--- config.mk ---
export PLATFORM = asap7
export DESIGN_NAME = branch_annul_controller
export DESIGN_NICKNAME = d
export VERILOG_FILES = /design/src/rtl/branch_annul_controller.sv
export SDC_FILE = /design/constraint.sdc
export NUM_CORES = 1
export LEC_CHECK = 0
export BUFFER_PORTS_ARGS = -buffer_cell BUFx2_ASAP7_75t_R
export CORE_AREA = 1.2 1.2 8.1 6.9
export CORNER = WC
export CTS_BUF_LIST = BUFx8_ASAP7_75t_R
export DETAILED_ROUTE_END_ITERATION = 12
export DIE_AREA = 0 0 9.3 8.1
export GPL_TIMING_DRIVEN = 1
export PLACE_DENSITY = 0.83
export SLEW_MARGIN = 30
export SYNTH_ARGS = -nofsm -noshare
export SYNTH_HDL_FRONTEND = slang
export SYNTH_SLANG_ARGS = --single-unit
--- constraint.sdc ---
# times in ps, capacitances in fF
create_clock -name clk -period 1151 [get_ports clk]
set_input_delay 115.1 -clock clk [delete_from_list [all_inputs] [get_ports clk]]
set_output_delay 115.1 -clock clk [all_outputs]
set_load 10 [all_outputs]
--- src/rtl/branch_annul_controller.sv ---
// branch_annul_controller: holds the pipeline after reset, then picks the PC source per branch and annuls delay slots.
module branch_annul_controller #(
  parameter int unsigned RESET_HOLD_CYCLES = 4,
  parameter int unsigned CNT_WIDTH = 16
) (
  input  logic                 clk,
  input  logic                 system_reset_n,
  input  logic                 ID_branch_instr,
  input  logic                 ID_branch_always,
  input  logic                 a,
  input  logic                 cond_true,
  input  logic                 hazard_stall,
  output logic [1:0]           pc_src,
  output logic                 pipe_enable,
  output logic                 IF_ID_reset,
  output logic                 ID_EX_reset,
  output logic                 boot_done,
  output logic [CNT_WIDTH-1:0] annul_count
);
  typedef enum logic [1:0] {HOLD = 2'd0, RUN = 2'd1, ANNUL = 2'd2} state_t;
  localparam logic [3:0] HOLD_LAST = 4'(RESET_HOLD_CYCLES - 1);
  state_t state, next_state;
  logic [3:0] hold_cnt;
  logic annul_evt;
  always_ff @(posedge clk or negedge system_reset_n) begin
    if (!system_reset_n) begin
      state       <= HOLD;
      hold_cnt    <= '0;
      annul_count <= '0;
      boot_done   <= 1'b0;
    end else begin
      state       <= next_state;
      hold_cnt    <= (state == HOLD) ? hold_cnt + 4'd1 : hold_cnt;
      annul_count <= annul_evt ? annul_count + CNT_WIDTH'(1) : annul_count;
      boot_done   <= boot_done | (state == HOLD && next_state == RUN);
    end
  end
  always_comb begin
    next_state  = state;
    pc_src      = 2'b00;
    pipe_enable = 1'b1;
    IF_ID_reset = 1'b0;
    ID_EX_reset = 1'b0;
    annul_evt   = 1'b0;
    case (state)
      HOLD: begin
        pc_src      = 2'b10;
        IF_ID_reset = 1'b1;
        ID_EX_reset = 1'b1;
        next_state  = (hold_cnt == HOLD_LAST) ? RUN : HOLD;
      end
      RUN: begin
        if (hazard_stall) begin
          pipe_enable = 1'b0;
          ID_EX_reset = 1'b1;
        end else if (ID_branch_instr) begin
          pc_src      = (cond_true | ID_branch_always) ? 2'b01 : 2'b00;
          annul_evt   = a & (~cond_true | ID_branch_always);
          IF_ID_reset = annul_evt;
          next_state  = annul_evt ? ANNUL : RUN;
        end
      end
      ANNUL: begin
        pipe_enable = ~hazard_stall;
        ID_EX_reset = hazard_stall;
        next_state  = hazard_stall ? ANNUL : RUN;
      end
      default: begin
        pc_src      = 2'b10;
        IF_ID_reset = 1'b1;
        ID_EX_reset = 1'b1;
        next_state  = HOLD;
      end
    endcase
  end
endmodule

# ---- Word level (Yosys, flattened, before mapping)
# Cells that the tools add are included.
dict set report totals {
  register_bits 23
  latchBits 0
  ram_bits 0
  romBits 0
  inputBits 7
  output_inout_bits 22
  elab_cells 36
  n_memories 0
}
dict set report classes {
  addsub 2
  mul 0
  n_div 0
  order_cmp 0
  n_eq_ne 4
  shifts 0
  n_mux 18
  n_bitwise 6
  reduce_logical 2
}
# operator n
set op_table {}
lappend op_table {{16-bit by 1-bit adder with 16-bit output, second input constant} 1}
lappend op_table {{1-bit two-way mux} 9}
lappend op_table {{2-bit two-way mux} 4}
lappend op_table {{1-bit case mux with 2 select lines} 3}
lappend op_table {{2-bit case mux with 3 select lines} 1}
lappend op_table {{4-bit by 1-bit adder with 4-bit output, second input constant} 1}
lappend op_table {{2-bit by 1-bit equality test with 1-bit output, second input constant} 2}
lappend op_table {{4-bit by 2-bit equality test with 1-bit output, second input constant} 1}
lappend op_table {{2-bit case mux with 2 select lines} 1}
lappend op_table {{1-bit OR} 3}
lappend op_table {{2-bit equality test, second input constant} 1}
lappend op_table {{2-bit zero test} 1}
lappend op_table {{1-bit NOT} 2}
lappend op_table {{1-bit AND} 1}
lappend op_table {{1-bit logical AND} 1}

# ---- Longest topological paths before layout
# Gate-level depths: netlist (run 1).
dict set report logic_depth {
  word_depth 10
  mapped_depth 5
}

# ---- Least setup slack after synthesis (run 1)
# OpenSTA, ideal clock, no wires.
dict set report synth_path {
  path_kind {register to output}
  start {register state[0]}
  end {output IF_ID_reset}
  t_arrival_ps 319.9
  t_required_ps 1035.9
  path_slack_ps 716.0
  stages_incl_launch_ff 4
  n_path_buf 0
  cell_sequence {DFFASRHQNx1 INVx1 AND4x1 AO21x1}
}
dict set report synth_between {
  elab_chain_cells 2
}
# item line
set synth_lines {}
lappend synth_lines {{start, declared} 22} ;# state_t state, next_state;
lappend synth_lines {{start signal, assigned} 32} ;# state <= next_state;
lappend synth_lines {{2-bit equality test / 2-bit by 1-bit equality test with 1-bit output (equally long branches)} 45} ;# case (state)
lappend synth_lines {{1-bit case mux with 2 select lines *} 45}
lappend synth_lines {{end, declared} 15} ;# output logic IF_ID_reset,
# Every way passes the cells marked *; elsewhere a longest branch is shown, timed or not.

# ---- Worst setup path after layout (run 1)
dict set report layout_path {
  start {register state[0]}
  end {output pc_src[0]}
}
dict set report layout_between {
  elab_chain_cells 2
}
# item line
set layout_lines {}
lappend layout_lines {{2-bit equality test / 2-bit by 1-bit equality test with 1-bit output (equally long branches)} 45}
lappend layout_lines {{2-bit case mux with 2 select lines *} 45}
lappend layout_lines {{end, declared} 13} ;# output logic [1:0] pc_src,
# Marks and branches as above.

==> run metrics, run 1 <==
core area=37.0 um^2; vias in the first global route=1269; Crit Path Class=flop to output port; post-synth cell types=24; peak fanout along the critical path=8; PostCTS Resize Cnt=0; M4 Routed Length=32 um; # DRC=0; max frequency=1890 MHz; Die Y=8.10 um; clk slew on worst S/H paths=24 ps; flops & latches, synth=23; ant diodes=0; Worst EP required=1036 ps; post-route ant nets=0; Initial DRC Count=37; Worst Skew=2.43 ps; CTS tree=done; Die W=9.30 um; total global routing track utilization=5.87%; M3 Wirelength=170 um; largest net degree at the start of global routing=24; share of layout cells above drive strength 1=34.1%; Yosys warning count=1; post-DP HPWL=268 um; Die ar.=75.3 um^2; Worst-Margin Slew=157 ps; setup tns final=0 ps; length of routed wiring on M2=124 um; Final Power=71.8 uW; Fin. Hold Viols=0; area of the multi-input gates=8.03 um^2; endpoints failing setup=0; H-Tree Depth=1; reg2reg start=state[1]$_DFF_PN0_; outcome=complete, no violations; sequential area share after synthesis=48.5%; Power Density=3190 nW/um^2; crit path capture type=output port; CTS buffer count=3; Hold Crit Class=primary input to async pin; grt M4 use=2.25%; Setup WS post-layout=621 ps; final wirelength=337 um; clk buf depth=2; Post-Syn Area=18.0 um^2; most used cells in the layout excluding fill and tap cells=28 x BUFx2, 23 x INVx1, 23 x DFFASRHQNx1, 23 x TIEHIx1, 12 x XNOR2x2; Pre-antenna DRT Iters=2; Worst-Skew Late Latency=64 ps; gpl congestion=0.510; period utilization=46.0%; nets=178; # hold bufs at CTS=0; cell taking the most area after synthesis=DFFASRHQNx1; commonest non-fill, non-tap cell in the layout=BUFx2; storage element area=8.72 um^2; first-pass GRT wire length=584 um; fillers=225; Root Buffer Master=BUFx8; via count=1238; setup repair bufs after CTS=0; Post-Route Utilization=60.7%; Routed WL per cell=1.60 um; Rows=20; Setup crit start=state[0]$_DFF_PN0_; Area growth syn-to-layout=25.0%; RSZ-0062 raised after global routing=false; dominant synthesized flop cell=DFFASRHQNx1; num ports=29; relative slew slack=50.8%; CP Launch Type=flop; VDD IR-drop max=0.00134 V; Worst EP arrival=414 ps; M2 Use GR=12.1%; ys async rst share=100%; Worst Setup Slack post-DPL=673 ps; fin. max-slew vios=0; Congestion Overflow GR=0; Starting Density=48.6%; clk sinks=23; GR peak layer=M3; syn_area_per_cell=0.151 um^2; leakage power=215 nW; Max-cap violations=0; Port Buffer Count=28; grt M3 use=12.7%; Synth Instances=119; Avg Vias per Cell=5.90; dominant cells by area after synthesis=DFFASRHQNx1 48%, XNOR2x2 11%, INVx1 5.3%; fin crit period=530 ps; share of the synthesized area in the top cell type=48.5%
-- metal layers --
metal | vias up | share of wire (%)
M2 | 685 | 37
M1 | 468 | -
M4 | 17 | 9.5
M7 | - | 0
M3 | 68 | 50
M6 | 0 | 0
M5 | 0 | 3.0
-- cells in the mapped netlist (all sizes together), types with 2 or more instances --
cell type / instances
OA21: 5
NOR2: 2
AO21: 3
XOR2: 3
AND2: 2
OR2: 3
XNOR2: 15
DFFASRHQN: 23
OAI21: 2
OR3: 11
NAND2: 5
OR4: 8
OR5: 4
AND4: 4
INV: 22
BUF: 3
-- worst paths after layout --
check	end	slack, ps	depth (start not counted)
min reg2reg	boot_done$_DFF_PN0_	81	1
min	annul_count[15]$_DFFE_PN0P_	74	1
max in group asynchronous	annul_count[2]$_DFFE_PN0P_	1042	1
max reg2reg	annul_count[4]$_DFFE_PN0P_	737	4
min in group clk	boot_done$_DFF_PN0_	81	1
max	pc_src[0]	621	4
-- worst max-delay path: stages (launching register included) --
cell and delay, ps:
DFFASRHQNx1 122, INVx1 39, AND4x1 84, OA21x2 46, BUFx2 57
-- area by class of cell --
| class | instances | area share (%) |
|---|---|---|
| Sequential cell | 23 | 38.8 |
| Inverter | 22 | 4.28 |
| Multi-Input combinational cell | 70 | 35.7 |
| Clock buffer | 3 | 2.33 |
| Clock inverter | 1 | 0.194 |
| Tie cell | 23 | 4.47 |
| Timing Repair Buffer | 28 | 9.07 |
| Tap cell | 40 | 5.18 |
-- stage by stage --
stage / hold WS [ps] / std cells / area, um^2
6_report: 73.9 / 210 / 22.5
5_1_grt: 78.8 / 210 / 22.5
3_3_place_gp: 81.2 / 206 / 21.9
3_5_place_dp: 82.1 / 206 / 21.9
2_1_floorplan: 78.1 / 141 / 19.0
4_1_cts: 75.9 / 210 / 22.5
-- flip-flops by register name, summed over array words and instances (netlist names) --
name / cells
annul_count: 16
hold_cnt: 4
state: 2
boot_done: 1
-- power by group --
| part | switching [mW] | internal [mW] |
|---|---|---|
| clock network | 0.00549 | 0.00708 |
| registers | 0.00427 | 0.0206 |
| logic | 0.0212 | 0.0129 |
| total | 0.0310 | 0.0406 |
-- cells by family after synthesis --
| kind of cell | synth area share (%) |
|---|---|
| and+or+nand+nor | 22.1 |
| AOI/OAI and AO/OA | 6.24 |
| DFF | 48.5 |
| buffers and inverters | 6.65 |
| xor gates and xnor gates | 16.3 |
| other | 0.243 |
No activity file was read; power rests on OpenSTA's default activity.
==> run 2, diff against run 1 <==
==> constraint.sdc (replaced) <==
# times in ps, capacitances in fF
create_clock -name clk -period 540 [get_ports clk]
set_input_delay 54 -clock clk [delete_from_list [all_inputs] [get_ports clk]]
set_output_delay 54 -clock clk [all_outputs]
set_load 10 [all_outputs]
==> run 2 against run 1 <==
Compared with the run above: sequential cell count did not move; total power rose by 110%; final cell count stayed put; sequential share of layout area unchanged; die area is the same; sequential power up 110%; utilization unchanged; global-route usage down 0.19 points; worst setup slack got worse by 550 ps; critical path depth unchanged; highest routed layer unchanged.
==> run metrics, run 2 (synthesis results as in run 1) <==
leakage power=215 nW (unchanged); ant diodes=0 (unchanged); Crit Path Class=flop to output port (unchanged); nets=178 (unchanged); Top Registers=annul_count x16, hold_cnt x4, state x2 (unchanged); final instance area=22.5 um^2 (unchanged); Die Y=8.10 um (unchanged); fin crit period=472 ps; commonest non-fill, non-tap cell in the layout=BUFx2 (unchanged); Die W=9.30 um (unchanged); # hold bufs at CTS=0 (unchanged); vias in the first global route=1165 (was 1269); max frequency=2120 MHz; clk slew on worst S/H paths=24 ps (about the same); grt M3 use=11.9% (was 12.7%); CP Launch Type=flop (unchanged); M2 Use GR=11.4% (was 12.1%); final wirelength=340 um (was 337 um); Port Buffer Count=28 (unchanged); Pre-antenna DRT Iters=2 (unchanged); share of layout cells above drive strength 1=34.1% (unchanged); Root Buffer Master=BUFx8 (unchanged); CTS buffer count=3 (unchanged); grt M4 use=3.11% (was 2.25%); setup tns final=0 ps (unchanged); Hold Crit Class=primary input to async pin (unchanged); max reg flops=16 (unchanged); VDD IR-drop max=0.00244 V (was 0.00134 V); Worst Skew=2.49 ps (was 2.43 ps); endpoints failing setup=0 (unchanged); clk buf depth=2 (unchanged); most used cells in the layout excluding fill and tap cells=28 x BUFx2, 23 x INVx1, 23 x DFFASRHQNx1, 23 x TIEHIx1, 12 x XNOR2x2 (unchanged); RSZ-0062 raised after global routing=false (unchanged); Fin. Hold Viols=0 (unchanged); crit path capture type=output port (unchanged); Starting Density=48.6% (unchanged); Power Density=6810 nW/um^2 (was 3190 nW/um^2); CTS tree=done (unchanged); placed instance area=21.9 um^2 (unchanged); num ports=29 (unchanged); final cell count without fillers=210 (unchanged); fin. max-slew vios=0 (unchanged); total global routing track utilization=5.68% (was 5.87%); M3 Wirelength=170 um (unchanged); Die ar.=75.3 um^2 (unchanged); Worst EP required=486 ps (was 1036 ps); Max-cap violations=0 (unchanged); Worst EP arrival=418 ps (was 414 ps); H-Tree Depth=1 (unchanged); length of routed wiring on M2=123 um (was 124 um); Placed Cells incl. Taps=206 (unchanged); gpl congestion=0.507 (was 0.510); relative slew slack=50.9% (was 50.8%); Avg Vias per Cell=5.89 (was 5.90); Congestion Overflow GR=0 (unchanged); Routed WL per cell=1.62 um (was 1.60 um); Largest Register=annul_count (unchanged); core area=37.0 um^2 (unchanged); post-DP HPWL=263 um (was 268 um); via count=1237 (was 1238); first-pass GRT wire length=560 um (was 584 um); setup repair bufs after CTS=0 (unchanged); peak fanout along the critical path=8 (unchanged); Initial DRC Count=3 (was 37); Rows=20 (unchanged); clk sinks=23 (unchanged); Worst-Skew Late Latency=64 ps (about the same); M4 Routed Length=33 um (was 32 um); outcome=complete, no violations (unchanged); Area growth syn-to-layout=25.0% (unchanged); post-route ant nets=0 (unchanged); largest net degree at the start of global routing=24 (unchanged); period utilization=87.4%; Worst-Margin Slew=157 ps (about the same); GR peak layer=M3 (unchanged); # DRC=0 (unchanged); PostCTS Resize Cnt=0 (unchanged)
==> run 2: cell counts in the layout (fill, tap and decap cells not counted) <==
Identical to the previous run, type by type.
==> run 2: per-stage QoR <==
stage	setup slack, ps	hold slack, ps	total power, mW	utilization (%)
6_report	67.9	12.3	0.153	60.7
5_1_grt	56.6	18.5	0.158	60.7
4_1_cts	72.3	15.7	0.154	60.7
3_5_place_dp	128	80.6	0.127	59.2
3_3_place_gp	140	80.8	0.125	59.2
2_1_floorplan	145	25.8	0.114	-
==> run 2: cell type report <==
cell class / instances / area (um^2)
sequential: 23 / 8.72
tie: 23 / 1.01
fill: 195 / 14.5
timing repair buffer: 28 / 2.04
clock buffer: 3 / 0.525
clock inverter: 1 / 0.0437
tap: 40 / 1.17
inverter: 22 / 0.962
multi-input combinational: 70 / 8.03
==> run 2: where the power goes <==
part / switching (mW) / leakage, nW / internal [mW]
Combinational: 0.0453 / 152 / 0.0275
Sequential: 0.00912 / 53.0 / 0.0440
Clock: 0.0120 / 10.3 / 0.0151
==> run 2: metal layers <==
metal / vias up / share of wire (%)
M1: 466 / -
M2: 682 / 36
M3: 73 / 50
M4: 16 / 9.7
M5: 0 / 3.8
M6: 0 / 0
M7: - / 0
==> run 2: critical path, stage by stage (launching register included) <==
cell and delay [ps]:
DFFASRHQNx1 124, INVx1 40, AND4x1 85, OA21x2 47, BUFx2 57
==> run 2: final timing paths <==
| check | slack [ps] | cells past startpoint | endpoint | startpoint |
|---|---|---|---|---|
| setup / recovery | 68 | 4 | pc_src[0] | state[0]$_DFF_PN0_ |
| hold / removal | 12 | 1 | annul_count[12]$_DFFE_PN0P_ | system_reset_n |
| setup reg to reg | 123 | 4 | annul_count[4]$_DFFE_PN0P_ | state[1]$_DFF_PN0_ |
| hold reg to reg | 81 | 1 | boot_done$_DFF_PN0_ | boot_done$_DFF_PN0_ |
| max in group asynchronous | 492 | 1 | hold_cnt[1]$_DFFE_PN0P_ | system_reset_n |
| min in group clk | 39 | 2 | state[1]$_DFF_PN0_ | hazard_stall |
==> run 3, diff against run 2 <==
--- a/config.mk
+++ b/config.mk
@@ -8,10 +8,10 @@
 export BUFFER_PORTS_ARGS = -buffer_cell BUFx2_ASAP7_75t_R
 export CORE_AREA = 1.2 1.2 8.1 6.9
 export CORNER = WC
-export CTS_BUF_LIST = BUFx8_ASAP7_75t_R
 export DETAILED_ROUTE_END_ITERATION = 12
 export DIE_AREA = 0 0 9.3 8.1
 export GPL_TIMING_DRIVEN = 1
+export HOLD_SLACK_MARGIN = 12.0
 export PLACE_DENSITY = 0.83
 export SLEW_MARGIN = 30
 export SYNTH_ARGS = -nofsm -noshare
==> run 3 against run 2 <==
Compared with the run above: final cell count is 0.48% higher; non-clock buffer count is 1 higher; maximum frequency is 3.4% lower; combinational power hardly changed; critical path depth stayed put; wire length is 0.88% lower; total power is 6.6% lower; largest cell class unchanged; largest power group unchanged.
==> run metrics, run 3 (synthesis results as in run 1) <==
H-Tree Depth=1 (unchanged); total global routing track utilization=5.71% (was 5.68%); crit path capture type=output port (unchanged); Max-cap violations=0 (unchanged); clk sinks=23 (unchanged); Root Buffer Master=BUFx2 (was BUFx8); max reg flops=16 (unchanged); Post-Route Utilization=60.2% (was 60.7%); Final Power=143 uW (was 153 uW); post-DP HPWL=263 um (unchanged); final wirelength=337 um (was 340 um); fin. max-slew vios=0 (unchanged); Placed Cells incl. Taps=206 (unchanged); commonest non-fill, non-tap cell in the layout=BUFx2 (unchanged); nets=179 (was 178); length of routed wiring on M2=121 um (was 123 um); num ports=29 (unchanged); M4 Routed Length=34 um (was 33 um); Die Y=8.10 um (unchanged); Worst-Margin Slew=157 ps (about the same); Crit Path Class=flop to output port (unchanged); vias in the first global route=1176 (was 1165); Largest Register=annul_count (unchanged); CTS tree=done (unchanged); setup tns final=0 ps (unchanged); Power Density=6420 nW/um^2 (was 6810 nW/um^2); Port Buffer Count=28 (unchanged); ant diodes=0 (unchanged); final instance area=22.3 um^2 (was 22.5 um^2); Pre-antenna DRT Iters=2 (unchanged); period utilization=90.5% (was 87.4%); max frequency=2050 MHz (was 2120 MHz); Rows=20 (unchanged); Worst R2R Path Depth=4 (unchanged); reg2reg start=state[1]$_DFF_PN0_ (unchanged); via count=1245 (was 1237); Routed WL per cell=1.60 um (was 1.62 um); leakage power=210 nW (was 215 nW); Starting Density=48.6% (unchanged); relative slew slack=51.1% (was 50.9%); fillers=196 (was 195); Clk network pwr share=12.1% (was 17.7%); gpl congestion=0.507 (unchanged); r2r endpoint=annul_count[11]$_DFFE_PN0P_ (was annul_count[4]$_DFFE_PN0P_); # DRC=0 (unchanged); area of the multi-input gates=8.03 um^2 (unchanged); final cell count without fillers=211 (was 210); Worst EP arrival=435 ps (was 418 ps); combinational share of power=51.0% (was 47.6%); Worst Skew=6.67 ps (was 2.49 ps); Psw=65.7 uW (was 66.4 uW); peak fanout along the critical path=8 (unchanged); clk slew on worst S/H paths=58 ps (was 24 ps); Congestion Overflow GR=0 (unchanged); storage element area=8.72 um^2 (unchanged); core area=37.0 um^2 (unchanged); placed instance area=21.9 um^2 (unchanged); internal power=77.1 uW (was 86.6 uW); most used cells in the layout excluding fill and tap cells=33 x BUFx2, 23 x DFFASRHQNx1, 23 x TIEHIx1 (was 28 x BUFx2, 23 x INVx1, 23 x DFFASRHQNx1, 23 x TIEHIx1, 12 x XNOR2x2); Worst Setup Slack post-DPL=128 ps (unchanged); fin crit period=489 ps (was 472 ps); largest net degree at the start of global routing=24 (unchanged); M3 Wirelength=167 um (was 170 um); switching part of the total=46.0% (was 43.3%); endpoints failing setup=0 (unchanged); RSZ-0062 raised after global routing=false (unchanged); Top Registers=annul_count x16, hold_cnt x4, state x2 (unchanged); Avg Vias per Cell=5.90 (was 5.89); clk buf depth=2 (unchanged); VDD IR-drop max=0.00236 V (was 0.00244 V); Die ar.=75.3 um^2 (unchanged); uppermost layer routed=M5 (unchanged); r2r setup slk=118 ps (was 123 ps); share of layout cells above drive strength 1=35.1% (was 34.1%); Worst EP required=486 ps (about the same); Hold Crit Class=primary input to async pin (unchanged); CTS buffer count=3 (unchanged); Area growth syn-to-layout=23.9% (was 25.0%); crit path capture=pc_src[0] (unchanged); Fin. Hold Viols=0 (unchanged); Die W=9.30 um (unchanged); Setup WS post-layout=51.1 ps (was 67.9 ps); setup repair bufs after CTS=0 (unchanged); first-pass GRT wire length=564 um (was 560 um); PostCTS Resize Cnt=0 (unchanged); Worst-Skew Late Latency=71 ps (was 64 ps); outcome=complete, no violations (unchanged); Flop pwr share=36.8% (was 34.7%); # hold bufs at CTS=1 (was 0); Initial DRC Count=15 (was 3); Setup crit start=state[0]$_DFF_PN0_ (unchanged); post-route ant nets=0 (unchanged); worst hold slack=18.8 ps (was 12.3 ps); CP Launch Type=flop (unchanged)
run 3: cell count changes in the layout (fill, tap and decap cells not counted), sizes merged:
cell	previous run	this run
BUF	31	33
INV	23	22
run 3: layout make-up:
cell class	count	share of cell area (%)
Inverter	22	4.32
Timing Repair Buffer	29	9.48
Clock buffer	4	1.31
Tap cell	40	5.23
Tie cell	23	4.51
Sequential cell	23	39.1
Multi-Input combinational cell	70	36.0
run 3: per-layer routing:
metal	GRT usage [%]	up-vias
M7	0	-
M6	0	0
M5	1.56	0
M4	3.11	16
M3	11.7	84
M2	11.5	677
M1	-	468
run 3: worst min-delay path by stage:
stage                                   start                     endpoint  slack, ps  cells after the start
after floorplan                system_reset_n   annul_count[0]$_DFFE_PN0P_         26                      0
after global placement    boot_done$_DFF_PN0_          boot_done$_DFF_PN0_         81                      1
after detailed placement  boot_done$_DFF_PN0_          boot_done$_DFF_PN0_         81                      1
after CTS                        hazard_stall           state[1]$_DFF_PN0_         18                      2
after global routing             hazard_stall           state[1]$_DFF_PN0_         13                      2
final                          system_reset_n  annul_count[12]$_DFFE_PN0P_         19                      2
run 3: power groups by stage:
stage	clock, mW	sequential, mW	combinational (mW)
6_report	0.0173	0.0527	0.0730
5_1_grt	0.0189	0.0537	0.0757
4_1_cts	0.0177	0.0527	0.0733
3_5_place_dp	0	0.0537	0.0730
3_3_place_gp	0	0.0532	0.0721
2_1_floorplan	0	0.0524	0.0616
run 3: worst max-delay path: stages, from the launching register on:
cell and delay (ps):
DFFASRHQNx1 134, INVx1 40, AND4x1 85, OA21x2 47, BUFx2 57
